**src/rtl/fp_add_sequencer.sv**
```systemverilog
// Control FSM for the multi-cycle FP adder datapath.
// The sequence is align -> add -> normalize -> round, with one renormalize pass
// when rounding carries out. Operations arrive over an in_valid/in_ready
// handshake and results leave over an out_valid/out_ready handshake.
module fp_add_sequencer #(
  parameter int NORM_LIMIT = 27,
  parameter int CNT_W      = 16
) (
  input  logic             clk,
  input  logic             res,
  input  logic             in_valid,
  output logic             in_ready,
  input  logic             special_in,
  input  logic             sum_zero,
  input  logic             norm_done,
  input  logic             round_carry,
  input  logic             exp_ovf,
  output logic             en_align,
  output logic             en_add,
  output logic             en_norm,
  output logic             en_round,
  output logic             en_renorm,
  output logic             out_valid,
  input  logic             out_ready,
  output logic             overflow,
  output logic             zero,
  output logic             err,
  output logic             busy,
  output logic [CNT_W-1:0] op_cnt
);

  // Wide enough to hold NORM_LIMIT itself, so the count never wraps inside one op.
  localparam int NCW = $clog2(NORM_LIMIT + 1);

  typedef enum logic [2:0] {
    S_IDLE, S_ALIGN, S_ADD, S_NORM, S_ROUND, S_RENORM, S_DONE
  } state_t;

  state_t           state, state_nxt;
  logic             sp_q;      // special operand captured at accept
  logic             renorm_q;  // one renormalize pass already taken
  logic [NCW-1:0]   ncnt;      // NORM cycles completed for this op
  logic             norm_limit;

  // This NORM cycle is the last one allowed for the op.
  assign norm_limit = (ncnt == NCW'(NORM_LIMIT - 1));

  // State register.
  always_ff @(posedge clk) begin
    if (!res) state <= S_IDLE;
    else      state <= state_nxt;
  end

  // Next-state decode.
  always_comb begin
    state_nxt = state;
    case (state)
      S_IDLE:   if (in_valid) state_nxt = S_ALIGN;
      S_ALIGN:  state_nxt = sp_q ? S_DONE : S_ADD;
      S_ADD:    state_nxt = sum_zero ? S_DONE : S_NORM;
      // norm_done and the limit both lead to ROUND; only the limit sets err.
      S_NORM:   if (norm_done || norm_limit) state_nxt = S_ROUND;
      S_ROUND:  state_nxt = (round_carry && !renorm_q) ? S_RENORM : S_DONE;
      S_RENORM: state_nxt = S_ROUND;
      S_DONE:   if (out_ready) state_nxt = S_IDLE;
      default:  state_nxt = S_IDLE;
    endcase
  end

  // Per-op status flags, norm counter and completed-op counter.
  always_ff @(posedge clk) begin
    if (!res) begin
      sp_q     <= 1'b0;
      renorm_q <= 1'b0;
      ncnt     <= '0;
      overflow <= 1'b0;
      zero     <= 1'b0;
      err      <= 1'b0;
      op_cnt   <= '0;
    end else begin
      case (state)
        S_IDLE: if (in_valid) begin
          sp_q     <= special_in;
          renorm_q <= 1'b0;
          ncnt     <= '0;
          overflow <= 1'b0;
          zero     <= 1'b0;
          err      <= 1'b0;
        end
        S_ADD: if (sum_zero) zero <= 1'b1;
        S_NORM: begin
          ncnt <= ncnt + NCW'(1);
          if (!norm_done && norm_limit) err <= 1'b1;
        end
        S_ROUND: begin
          if (exp_ovf) overflow <= 1'b1;
          // A second carry out means renormalizing did not settle the result.
          if (round_carry) begin
            if (renorm_q) err      <= 1'b1;
            else          renorm_q <= 1'b1;
          end
        end
        S_RENORM: if (exp_ovf) overflow <= 1'b1;
        S_DONE: if (out_ready) op_cnt <= op_cnt + CNT_W'(1);
        default: ;
      endcase
    end
  end

  // Moore decodes of state.
  assign in_ready  = (state == S_IDLE);
  assign busy      = (state != S_IDLE);
  assign out_valid = (state == S_DONE);
  assign en_align  = (state == S_ALIGN);
  assign en_add    = (state == S_ADD);
  assign en_norm   = (state == S_NORM);
  assign en_round  = (state == S_ROUND);
  assign en_renorm = (state == S_RENORM);

endmodule

```
**config.mk**
```make
export PLATFORM = asap7
export DESIGN_NAME = fp_add_sequencer
export DESIGN_NICKNAME = d
export VERILOG_FILES = /design/src/rtl/fp_add_sequencer.sv
export SDC_FILE = /design/constraint.sdc
export NUM_CORES = 1
export LEC_CHECK = 0
export BUFFER_PORTS_ARGS = -buffer_cell BUFx2_ASAP7_75t_R
export CAP_MARGIN = 20
export CELL_PAD_IN_SITES_DETAIL_PLACEMENT = 1
export CELL_PAD_IN_SITES_GLOBAL_PLACEMENT = 1
export CORE_MARGIN = 1
export CORE_UTILIZATION = 45
export CORNER = TC
export DETAILED_ROUTE_END_ITERATION = 10
export PLACE_DENSITY_LB_ADDON = 0.05
export SLEW_MARGIN = 20
export SYNTH_ARGS = -nofsm -noshare
export SYNTH_HDL_FRONTEND = slang
export SYNTH_SLANG_ARGS = --single-unit
```
**constraint.sdc**
```tcl
# times in ps, capacitances in fF
create_clock -name clk -period 420 [get_ports clk]
set_input_delay 42 -clock clk [delete_from_list [all_inputs] [get_ports clk]]
set_output_delay 42 -clock clk [all_outputs]
set_load 2 [all_outputs]
```
==> results of run 1 <==
==> placed cells by master (no fill, tap or decap), drive strengths merged <==
| cell type | n |
|---|---|
| AO22 | 1 |
| NAND2 | 8 |
| BUF | 44 |
| AND3 | 20 |
| AO32 | 5 |
| OR5 | 4 |
| OAI21 | 10 |
| INV | 34 |
| DFFHQN | 29 |
| OR3 | 12 |
| OR4 | 4 |
| OR2 | 3 |
| XNOR2 | 8 |
| OA21 | 5 |
| OA211 | 5 |
| AND2 | 17 |
| AO21 | 8 |
| NOR2 | 1 |
==> worst paths after layout <==
| kind | from | end | slack (ps) |
|---|---|---|---|
| max | op_cnt[2] | op_cnt[14] | 97 |
| min | special_in | sp_q | 20 |
| max reg2reg | op_cnt[2] | op_cnt[14] | 97 |
| min reg2reg | op_cnt[4] | op_cnt[4] | 69 |
==> layer usage <==
| layer | up-vias | GRT usage | wire, um |
|---|---|---|---|
| M1 | 674 | - | - |
| M2 | 887 | 0.130 | 157 |
| M3 | 73 | 0.145 | 207 |
| M4 | 25 | 0.0299 | 39 |
| M5 | 0 | 0.0330 | 17 |
| M6 | 0 | 0 | 0 |
| M7 | - | 0 | 0 |
==> state kept, by name, indices dropped and copies added, names as in the netlist <==
name and count:
overflow 1, state 3, ncnt 5, err 1, zero 1, sp_q 1
op_cnt 16, renorm_q 1
==> stage by stage <==
step / cell area, um2 / util / instances
finish: 26.0 / 0.557 / 268
global route: 26.0 / 0.557 / 268
CTS: 26.0 / 0.557 / 268
detailed placement: 25.4 / 0.543 / 260
global placement: 25.4 / 0.543 / 260
floorplan: 21.9 / - / 182
==> power breakdown <==
part	total (mW)	internal [mW]	switching [mW]
combinational	0.0924	0.0434	0.0490
sequential	0.103	0.0951	0.00740
clock	0.0495	0.0197	0.0298
total	0.244	0.158	0.0863
==> worst max-delay path, delay by kind of cell (launching register included) <==
family	cells	cell delay (ps)
AND/OR/NAND/NOR	4	224
flip-flops	1	69
AO/OA/AOI/OAI	1	16
==> final cells by class <==
cell class                 instances  area [um2]  share of cell area
tap                               50        1.46              0.0561
sequential                        29        8.46               0.325
clock inverter                     1      0.0729             0.00281
clock buffer                       7       0.554              0.0213
inverter                          33        1.44              0.0556
timing repair buffer              37        2.73               0.105
multi-input combinational        111        11.3               0.434
==> cell families (layout without fill, tap and decap cells) <==
| family | count (synthesis) | after routing | share of synthesized area |
|---|---|---|---|
| simple gates | 69 | 69 | 0.287 |
| buf+inv | 42 | 78 | 0.101 |
| compound gates | 34 | 34 | 0.167 |
| flops | 29 | 29 | 0.385 |
| xor+xnor | 8 | 8 | 0.0591 |
==> summary.md, run 1 <==
| Metric | Value |
|---|---|
| Cell with the most instances after synthesis | `INVx1` |
| Crit-path cells | `OR5x1 > OR5x1 > OR4x2 > OAI21x1 > AND3x2` |
| DRC errors left | `0` |
| WHS Path Cells | `2` |
| Share of layout cells above drive strength 1 | `0.394` |
| Clock root buffer | `BUFx2` |
| Largest net degree at the start of global routing | `32` |
| Clock tree buffer depth | `2` |
| Slowest cell on crit path | `OR5x1` |
| Gate Count Post-Synth | `182` |
| Total clock sinks | `29` |
| Pre-CTS worst setup slack | `95.5 ps` |
| Final WS setup | `97.3 ps` |
| Main synth FF type | `DFFHQNx1` |
| IO buf count | `35` |
| Post-CTS resize count | `0` |
| Cell mode on critical path | `OR5x1` |
| Clock-pin transition on the worst setup and hold timing paths | `28 ps` |
| Post-Syn Nets | `191` |
| Fillers | `364` |
| WS Path Type | `reg2reg` |
| Final WL | `421 um` |
| Layout Area Growth over Synthesis | `18.4%` |
| Tot Pwr | `0.244 mW` |
| Clock latency on the worst-skew pair | `51 ps` |
| CTS buffer count | `5` |
| DP HPWL | `324 um` |
| Core Box Area | `46.7 um2` |
| Critical Path RT | `459 ps` |
| Min Hold Slack | `20.3 ps` |
| Setup Fix Bufs, Post-CTS | `0` |
| Detail-routed via count per cell | `6.19` |
| Global placer's final weighted congestion | `0.525` |
| Setup crit end kind | `register` |
| Antenna Nets Post-Route | `0` |
| Die area | `80.7 um2` |
| First-pass GRT wire length | `706 um` |
| Reg2reg path depth | `5` |
| WL/cell | `1.57 um` |
| Max FO, Critical Path | `10` |
| Fin. max-slew vios | `0` |
| Largest area contributor in the netlist | `DFFHQNx1` |
| Yosys top cell area share | `0.385` |
| Slew Limit Headroom | `0.672` |
| Synth cell types | `24` |
| IO Pins | `36` |
| Hold-fix buffers, CTS | `0` |
| Top area cells in the synthesized netlist | `DFFHQNx1 39%, AND3x1 7.2%, AND2x2 6.8%, INVx1 6.6%, OAI21x1 5.3%` |
| Max_cap viols | `0` |
| Final Net Count | `226` |
| ANT cells | `0` |
| Seq/Total Area, Yosys | `0.385` |
| Die width | `8.98 um` |
| Total global-route track usage | `0.0695` |
| Flops & latches, synth | `29` |
| Period utilisation layout | `0.768` |
| Max Clock Freq | `3.10 GHz` |
| Cell Rows | `25` |
| Vias in the first global route | `1712` |
| Vias post-DR | `1659` |
| Asr flop ratio synth | `0` |
| Initial Utilization | `0.470` |
| Fin. Hold Viols | `0` |
| Setup TNS | `0 ps` |
| Status | `complete, no violations` |
| Die span in y | `8.98 um` |
| PwrDens | `9410 nW/um2` |
| Worst Clk Skew | `4.78 ps` |
| Mean post-synth cell area | `0.121 um2` |
| DR pass1 iterations | `2` |
| GR Overflow Total | `0` |
| P_leak | `24.9 nW` |
| Initial drt markers | `18` |
| Cell area after synthesis | `21.9 um2` |
| CTS tree | `done` |
| Crit-path max cell delay | `76 ps` |
| Post-layout minimum cycle time | `323 ps` |
| Hold crit path type | `in2reg` |
| Setup violations, final | `0` |
| Worst VDD drop | `1810 uV` |
| Commonest cells in the netlist | `33 x INVx1, 29 x DFFHQNx1, 18 x AND3x1` |
| H-tree Lvls | `2` |
| Worst-Margin Slew | `105 ps` |
| YS warnings | `1` |
| RSZ-0062 raised after global routing | `false` |
| Crit path launch type | `register` |
| Crit path DAT | `362 ps` |
Note: power is estimated with default switching activity, not from simulation.
==> run 2, diff against run 1 <==
--- a/config.mk
+++ b/config.mk
@@ -10,7 +10,7 @@
 export CELL_PAD_IN_SITES_DETAIL_PLACEMENT = 1
 export CELL_PAD_IN_SITES_GLOBAL_PLACEMENT = 1
 export CORE_MARGIN = 1
-export CORE_UTILIZATION = 45
+export CORE_UTILIZATION = 42
 export CORNER = TC
 export DETAILED_ROUTE_END_ITERATION = 10
 export PLACE_DENSITY_LB_ADDON = 0.05
==> constraint.sdc (replaced) <==
# times in ps, capacitances in fF
create_clock -name clk -period 310 [get_ports clk]
set_input_delay 31 -clock clk [delete_from_list [all_inputs] [get_ports clk]]
set_output_delay 31 -clock clk [all_outputs]
set_load 2 [all_outputs]
==> run 2 against run 1 <==
Compared with the run above:
- sequential cell count is the same
- non-clock buffer count grew 8
- count of clock-buffer cells in the layout grew 1
- routed wire length grew 2.9%
- combinational power grew 46%
- design area grew 3.8%
- power grew 46%
- critical path depth grew 1
- clock skew shrank 0.64 ps
==> summary.md, run 2 (same netlist as run 1, synthesis figures left out) <==
| Metric | Value |
|---|---|
| Pre-CTS worst setup slack | `10.3 ps` |
| Logic pwr share | `0.379` |
| Net Sw Frac | `0.330` |
| Vias post-DR | `1625` |
| Max FO, Critical Path | `8` |
| Fin. max-slew vios | `0` |
| Global placer's final weighted congestion | `0.548` |
| Die span in y | `9.23 um` |
| WS Path Type | `reg2reg` |
| DP HPWL | `340 um` |
| Fin. Hold Viols | `0` |
| Crit path launch type | `register` |
| RSZ-0062 raised after global routing | `false` |
| ANT cells | `0` |
| Design Area, Final | `27.0 um2` |
| H-tree Lvls | `2` |
| Final WL | `433 um` |
| Initial drt markers | `17` |
| Largest register by flop count | `op_cnt` |
| Setup Fix Bufs, Post-CTS | `0` |
| Total clock sinks | `29` |
| Vias in the first global route | `1705` |
| GR Overflow Total | `0` |
| IO Pins | `36` |
| Final WS setup | `10.7 ps` |
| Crit path DAT | `338 ps` |
| Sw Pwr | `0.117 mW` |
| Share of layout cells above drive strength 1 | `0.416` |
| Core Box Area | `50.4 um2` |
| Pint | `0.239 mW` |
| DRC errors left | `0` |
| IO buf count | `35` |
| Final Net Count | `234` |
| Period utilisation layout | `0.966` |
| First-pass GRT wire length | `741 um` |
| Top Registers | `op_cnt (16), ncnt (5), state (3)` |
| Commonest non-fill, non-tap cell in the layout | `BUFx2` |
| Worst-Margin Slew | `104 ps` |
| Detail-routed via count per cell | `5.85` |
| Setup violations, final | `0` |
| Setup crit end kind | `register` |
| Die area | `85.2 um2` |
| Post-layout minimum cycle time | `299 ps` |
| Slew Limit Headroom | `0.676` |
| Total global-route track usage | `0.0660` |
| Fin util | `0.535` |
| Max_cap viols | `0` |
| Critical Path RT | `349 ps` |
| Reg area | `8.46 um2` |
| Clock tree buffer depth | `2` |
| CTS tree | `done` |
| Flop pwr share | `0.380` |
| Max reg flops | `16` |
| Fillers | `397` |
| Clock-pin transition on the worst setup and hold timing paths | `30 ps` |
| Clk pwr share | `0.240` |
| Hold-fix buffers, CTS | `0` |
| Hold crit path type | `in2reg` |
| Cell Rows | `26` |
| Layout Area Growth over Synthesis | `22.9%` |
| Clock root buffer | `BUFx2` |
| Status | `complete, no violations` |
| Final std cells w/o fill | `278` |
| Die width | `9.23 um` |
| Most frequent cells in the layout | `41 x BUFx2, 33 x INVx1, 29 x DFFHQNx1, 18 x AND3x1, 17 x AND2x2` |
| Antenna Nets Post-Route | `0` |
| Post-CTS resize count | `0` |
| Setup TNS | `0 ps` |
| Worst Clk Skew | `4.14 ps` |
| Min Hold Slack | `10.4 ps` |
| Initial Utilization | `0.435` |
| Tot Pwr | `0.356 mW` |
| P_leak | `26.8 nW` |
| Placed Instances | `270` |
| DR pass1 iterations | `3` |
| Worst VDD drop | `2260 uV` |
| WL/cell | `1.56 um` |
| CTS buffer count | `5` |
| Clock latency on the worst-skew pair | `50 ps` |
| DP Area | `26.1 um2` |
| Largest net degree at the start of global routing | `32` |
| Multi-input gate area | `11.3 um2` |
| PwrDens | `13200 nW/um2` |
| Max Clock Freq | `3.34 GHz` |
==> run 2: worst max-delay path, cell delays in order, from the launching register on <==
cell and delay (ps):
DFFHQNx1 58, OR5x1 49, OR5x1 55, BUFx3 30, OR4x2 47, XNOR2x2 29
AND2x2 19
==> run 2: area by class of cell <==
| type | count | share of cell area |
|---|---|---|
| clock buffers | 8 | 0.0314 |
| inverters | 33 | 0.0535 |
| multi-input cells | 111 | 0.418 |
| flip-flops and latches | 29 | 0.314 |
| well taps | 52 | 0.0562 |
| repair buffers | 45 | 0.127 |
==> run 2: final timing paths <==
kind / slack (ps) / startpoint / depth (start not counted) / to
setup reg to reg: 11 / op_cnt[4] / 6 / op_cnt[8]
setup / recovery: 11 / op_cnt[4] / 6 / op_cnt[8]
hold reg to reg: 70 / op_cnt[15] / 2 / op_cnt[15]
hold / removal: 10 / special_in / 2 / sp_q
==> run 2: power groups by stage <==
| stage | combinational, mW | sequential, mW | clock, mW |
|---|---|---|---|
| 2_1_floorplan | 0.106 | 0.141 | 0 |
| 3_3_place_gp | 0.134 | 0.140 | 0 |
| 3_5_place_dp | 0.136 | 0.141 | 0 |
| 4_1_cts | 0.136 | 0.136 | 0.0872 |
| 5_1_grt | 0.143 | 0.136 | 0.0902 |
| 6_report | 0.135 | 0.135 | 0.0856 |
==> run 2: metal layers <==
layer,up-vias,share of wire,wire length (um),global-route usage
M7,-,0,0,0
M6,0,0,0,0
M5,0,0.042,18,0.0238
M4,22,0.051,22,0.0281
M3,49,0.49,213,0.134
M2,865,0.41,178,0.135
M1,689,-,-,-
==> run 3, diff against run 2 <==
--- a/config.mk
+++ b/config.mk
@@ -5,12 +5,13 @@
 export SDC_FILE = /design/constraint.sdc
 export NUM_CORES = 1
 export LEC_CHECK = 0
+export ABC_AREA = 1
 export BUFFER_PORTS_ARGS = -buffer_cell BUFx2_ASAP7_75t_R
 export CAP_MARGIN = 20
 export CELL_PAD_IN_SITES_DETAIL_PLACEMENT = 1
 export CELL_PAD_IN_SITES_GLOBAL_PLACEMENT = 1
 export CORE_MARGIN = 1
-export CORE_UTILIZATION = 42
+export CORE_UTILIZATION = 37
 export CORNER = TC
 export DETAILED_ROUTE_END_ITERATION = 10
 export PLACE_DENSITY_LB_ADDON = 0.05
==> run 3 against run 2 <==
Compared with the run above:
- power decreased by 1.8%
- die area increased by 31%
- sequential power increased by 5%
- synthesized cell count increased by 21%
- routed wire length increased by 15%
- design area increased by 17%
- sequential cell count unchanged
- clock skew decreased by 0.10 ps
- global-route usage decreased by 0.62 points
==> summary.md, run 3 <==
| Metric | Value |
|---|---|
| Cell area after synthesis | `27.1 um2` |
| Cell with the most instances after synthesis | `INVx1` |
| Die width | `10.6 um` |
| Commonest non-fill, non-tap cell in the layout | `BUFx2` |
| Die span in y | `10.6 um` |
| Total global-route track usage | `0.0598` |
| CTS buffer count | `5` |
| Vias post-DR | `1786` |
| Main synth FF type | `DFFHQNx1` |
| Largest register by flop count | `op_cnt` |
| GR Overflow Total | `0` |
| Mean post-synth cell area | `0.123 um2` |
| Crit path launch type | `register` |
| Final WS setup | `22.4 ps` |
| Total clock sinks | `29` |
| Slew Limit Headroom | `0.638` |
| Crit path from | `state[1]` |
| Pre-CTS worst setup slack | `43.9 ps` |
| P_leak | `26.0 nW` |
| First-pass GRT wire length | `851 um` |
| DR pass1 iterations | `2` |
| Post-layout minimum cycle time | `288 ps` |
| Crit-path cells | `INVx2 > BUFx3 > NAND3x2 > INVx2 > BUFx2` |
| Final WL | `497 um` |
| Core Box Area | `71.0 um2` |
| DRC errors left | `0` |
| Period utilisation layout | `0.928` |
| Worst-Margin Slew | `116 ps` |
| Cell mode on critical path | `INVx2` |
| Clock tree buffer depth | `2` |
| Setup TNS | `0 ps` |
| CTS tree | `done` |
| Final Net Count | `267` |
| Cell Rows | `31` |
| Share of layout cells above drive strength 1 | `0.340` |
| Initial drt markers | `25` |
| YS warnings | `1` |
| Slowest cell on crit path | `DFFHQNx1` |
| Critical Path Stages | `5` |
| Max_cap viols | `0` |
| WL/cell | `1.55 um` |
| Largest area contributor in the netlist | `DFFHQNx1` |
| Worst VDD drop | `2420 uV` |
| Yosys top cell area share | `0.312` |
| H-tree Lvls | `2` |
| Setup crit end kind | `output port` |
| Setup violations, final | `0` |
| ANT cells | `0` |
| Vias in the first global route | `1861` |
| Fin. max-slew vios | `0` |
| Clock latency on the worst-skew pair | `50 ps` |
| Layout Area Growth over Synthesis | `16.0%` |
| R2R Path Start | `state[0]` |
| DP HPWL | `401 um` |
| WHS Path Cells | `2` |
| Synth cell types | `32` |
| Design Area, Final | `31.4 um2` |
| Max Clock Freq | `3.48 GHz` |
| Hold path start | `special_in` |
| Crit path DAT | `257 ps` |
| Max reg flops | `16` |
| Antenna Nets Post-Route | `0` |
| WS Path Type | `reg2out` |
| Post-Syn Nets | `229` |
| Asr flop ratio synth | `0` |
| Most frequent cells in the layout | `43 x BUFx2, 31 x INVx1, 29 x DFFHQNx1, 28 x NAND2x1, 25 x NOR2x1` |
| RSZ-0062 raised after global routing | `false` |
| Clock root buffer | `BUFx2` |
| Fin util | `0.443` |
| Buffers and inverters on the worst path | `4` |
| Seq/Total Area, Yosys | `0.312` |
| PwrDens | `11100 nW/um2` |
| Hold crit path type | `in2reg` |
| Initial Utilization | `0.382` |
| Crit-path leading delay family | `buffers and inverters` |
| Worst Clk Skew | `4.04 ps` |
| Top area cells in the synthesized netlist | `DFFHQNx1 31%, NAND2x1 9.0%, NOR2x1 8.1%, AOI21x1 6.0%, INVx1 5.0%` |
| IO Pins | `36` |
| Status | `complete, no violations` |
| Global placer's final weighted congestion | `0.521` |
| DP Area | `30.9 um2` |
| Hold-fix buffers, CTS | `0` |
| Largest net degree at the start of global routing | `20` |
| Reg2reg path depth | `5` |
| Flops & latches, synth | `29` |
| Clock-pin transition on the worst setup and hold timing paths | `30 ps` |
| Gate Count Post-Synth | `220` |
| Top Registers | `op_cnt (16), ncnt (5), state (3)` |
| Die area | `111 um2` |
| Commonest cells in the netlist | `31 x INVx1, 29 x DFFHQNx1, 28 x NAND2x1` |
| Detail-routed via count per cell | `5.56` |
| Fin. Hold Viols | `0` |
| Crit-path max cell delay | `81 ps` |
| IO buf count | `35` |
| Critical Path RT | `279 ps` |
| Setup Fix Bufs, Post-CTS | `0` |
| Max FO, Critical Path | `7` |
| Post-CTS resize count | `0` |
==> run 3: changes by cell type after synthesis, sizes merged, moves of 4 or more <==
cell    previous run  this run
OA211              5         1
AND3              20        10
OR5                4         0
AO32               5         1
INV               33        37
NAND2              8        32
AOI211             0         4
OR3               12         2
NOR2               1        33
OR4                4         0
AOI21              0        14
XNOR2              8         0
NAND3              0         5
==> run 3: per-stage QoR <==
stage	hold WS (ps)	instances	power [mW]
after global routing	5.02	321	0.363
after CTS	7.09	321	0.354
final	8.39	321	0.350
after detailed placement	53.8	313	0.292
after floorplan	45.1	220	0.271
after global placement	54.1	313	0.292
==> run 3: final cells by class <==
cell class | count | area, um2
timing repair buffer | 38 | 2.81
inverter | 37 | 1.81
multi-input combinational | 147 | 16.0
sequential | 29 | 8.46
tap | 62 | 1.81
fill | 489 | 39.5
clock buffer | 8 | 0.583
==> run 3: worst paths after layout <==
| check | to | slack [ps] |
|---|---|---|
| setup / recovery | en_norm | 22 |
| hold / removal | sp_q | 8 |
| setup reg to reg | op_cnt[11] | 45 |
| hold reg to reg | zero | 54 |
==> run 3: power breakdown <==
group / internal (mW) / total, mW / switching, mW
registers: 0.128 / 0.142 / 0.0139
clock network: 0.0258 / 0.0647 / 0.0388
logic: 0.0576 / 0.143 / 0.0851
total: 0.212 / 0.350 / 0.138
==> run 3: cells by family (layout without fill, tap and decap cells) <==
kind of cell,Yosys count,count (layout),share of synthesized area
adders and majority gates,1,1,0.00484
and+or+nand+nor,102,102,0.394
buffers and inverters,44,83,0.0985
AOI/OAI and AO/OA,44,44,0.191
DFF,29,29,0.312
==> run 3: routing by layer <==
| layer | share of wire | up-vias | track usage | wire (um) |
|---|---|---|---|---|
| M2 | 0.44 | 941 | 0.131 | 217 |
| M1 | - | 767 | - | - |
| M3 | 0.46 | 57 | 0.114 | 227 |
| M6 | 0 | 0 | 0 | 0 |
| M4 | 0.070 | 21 | 0.0267 | 35 |
| M5 | 0.034 | 0 | 0.0201 | 17 |
| M7 | 0 | - | 0 | 0 |
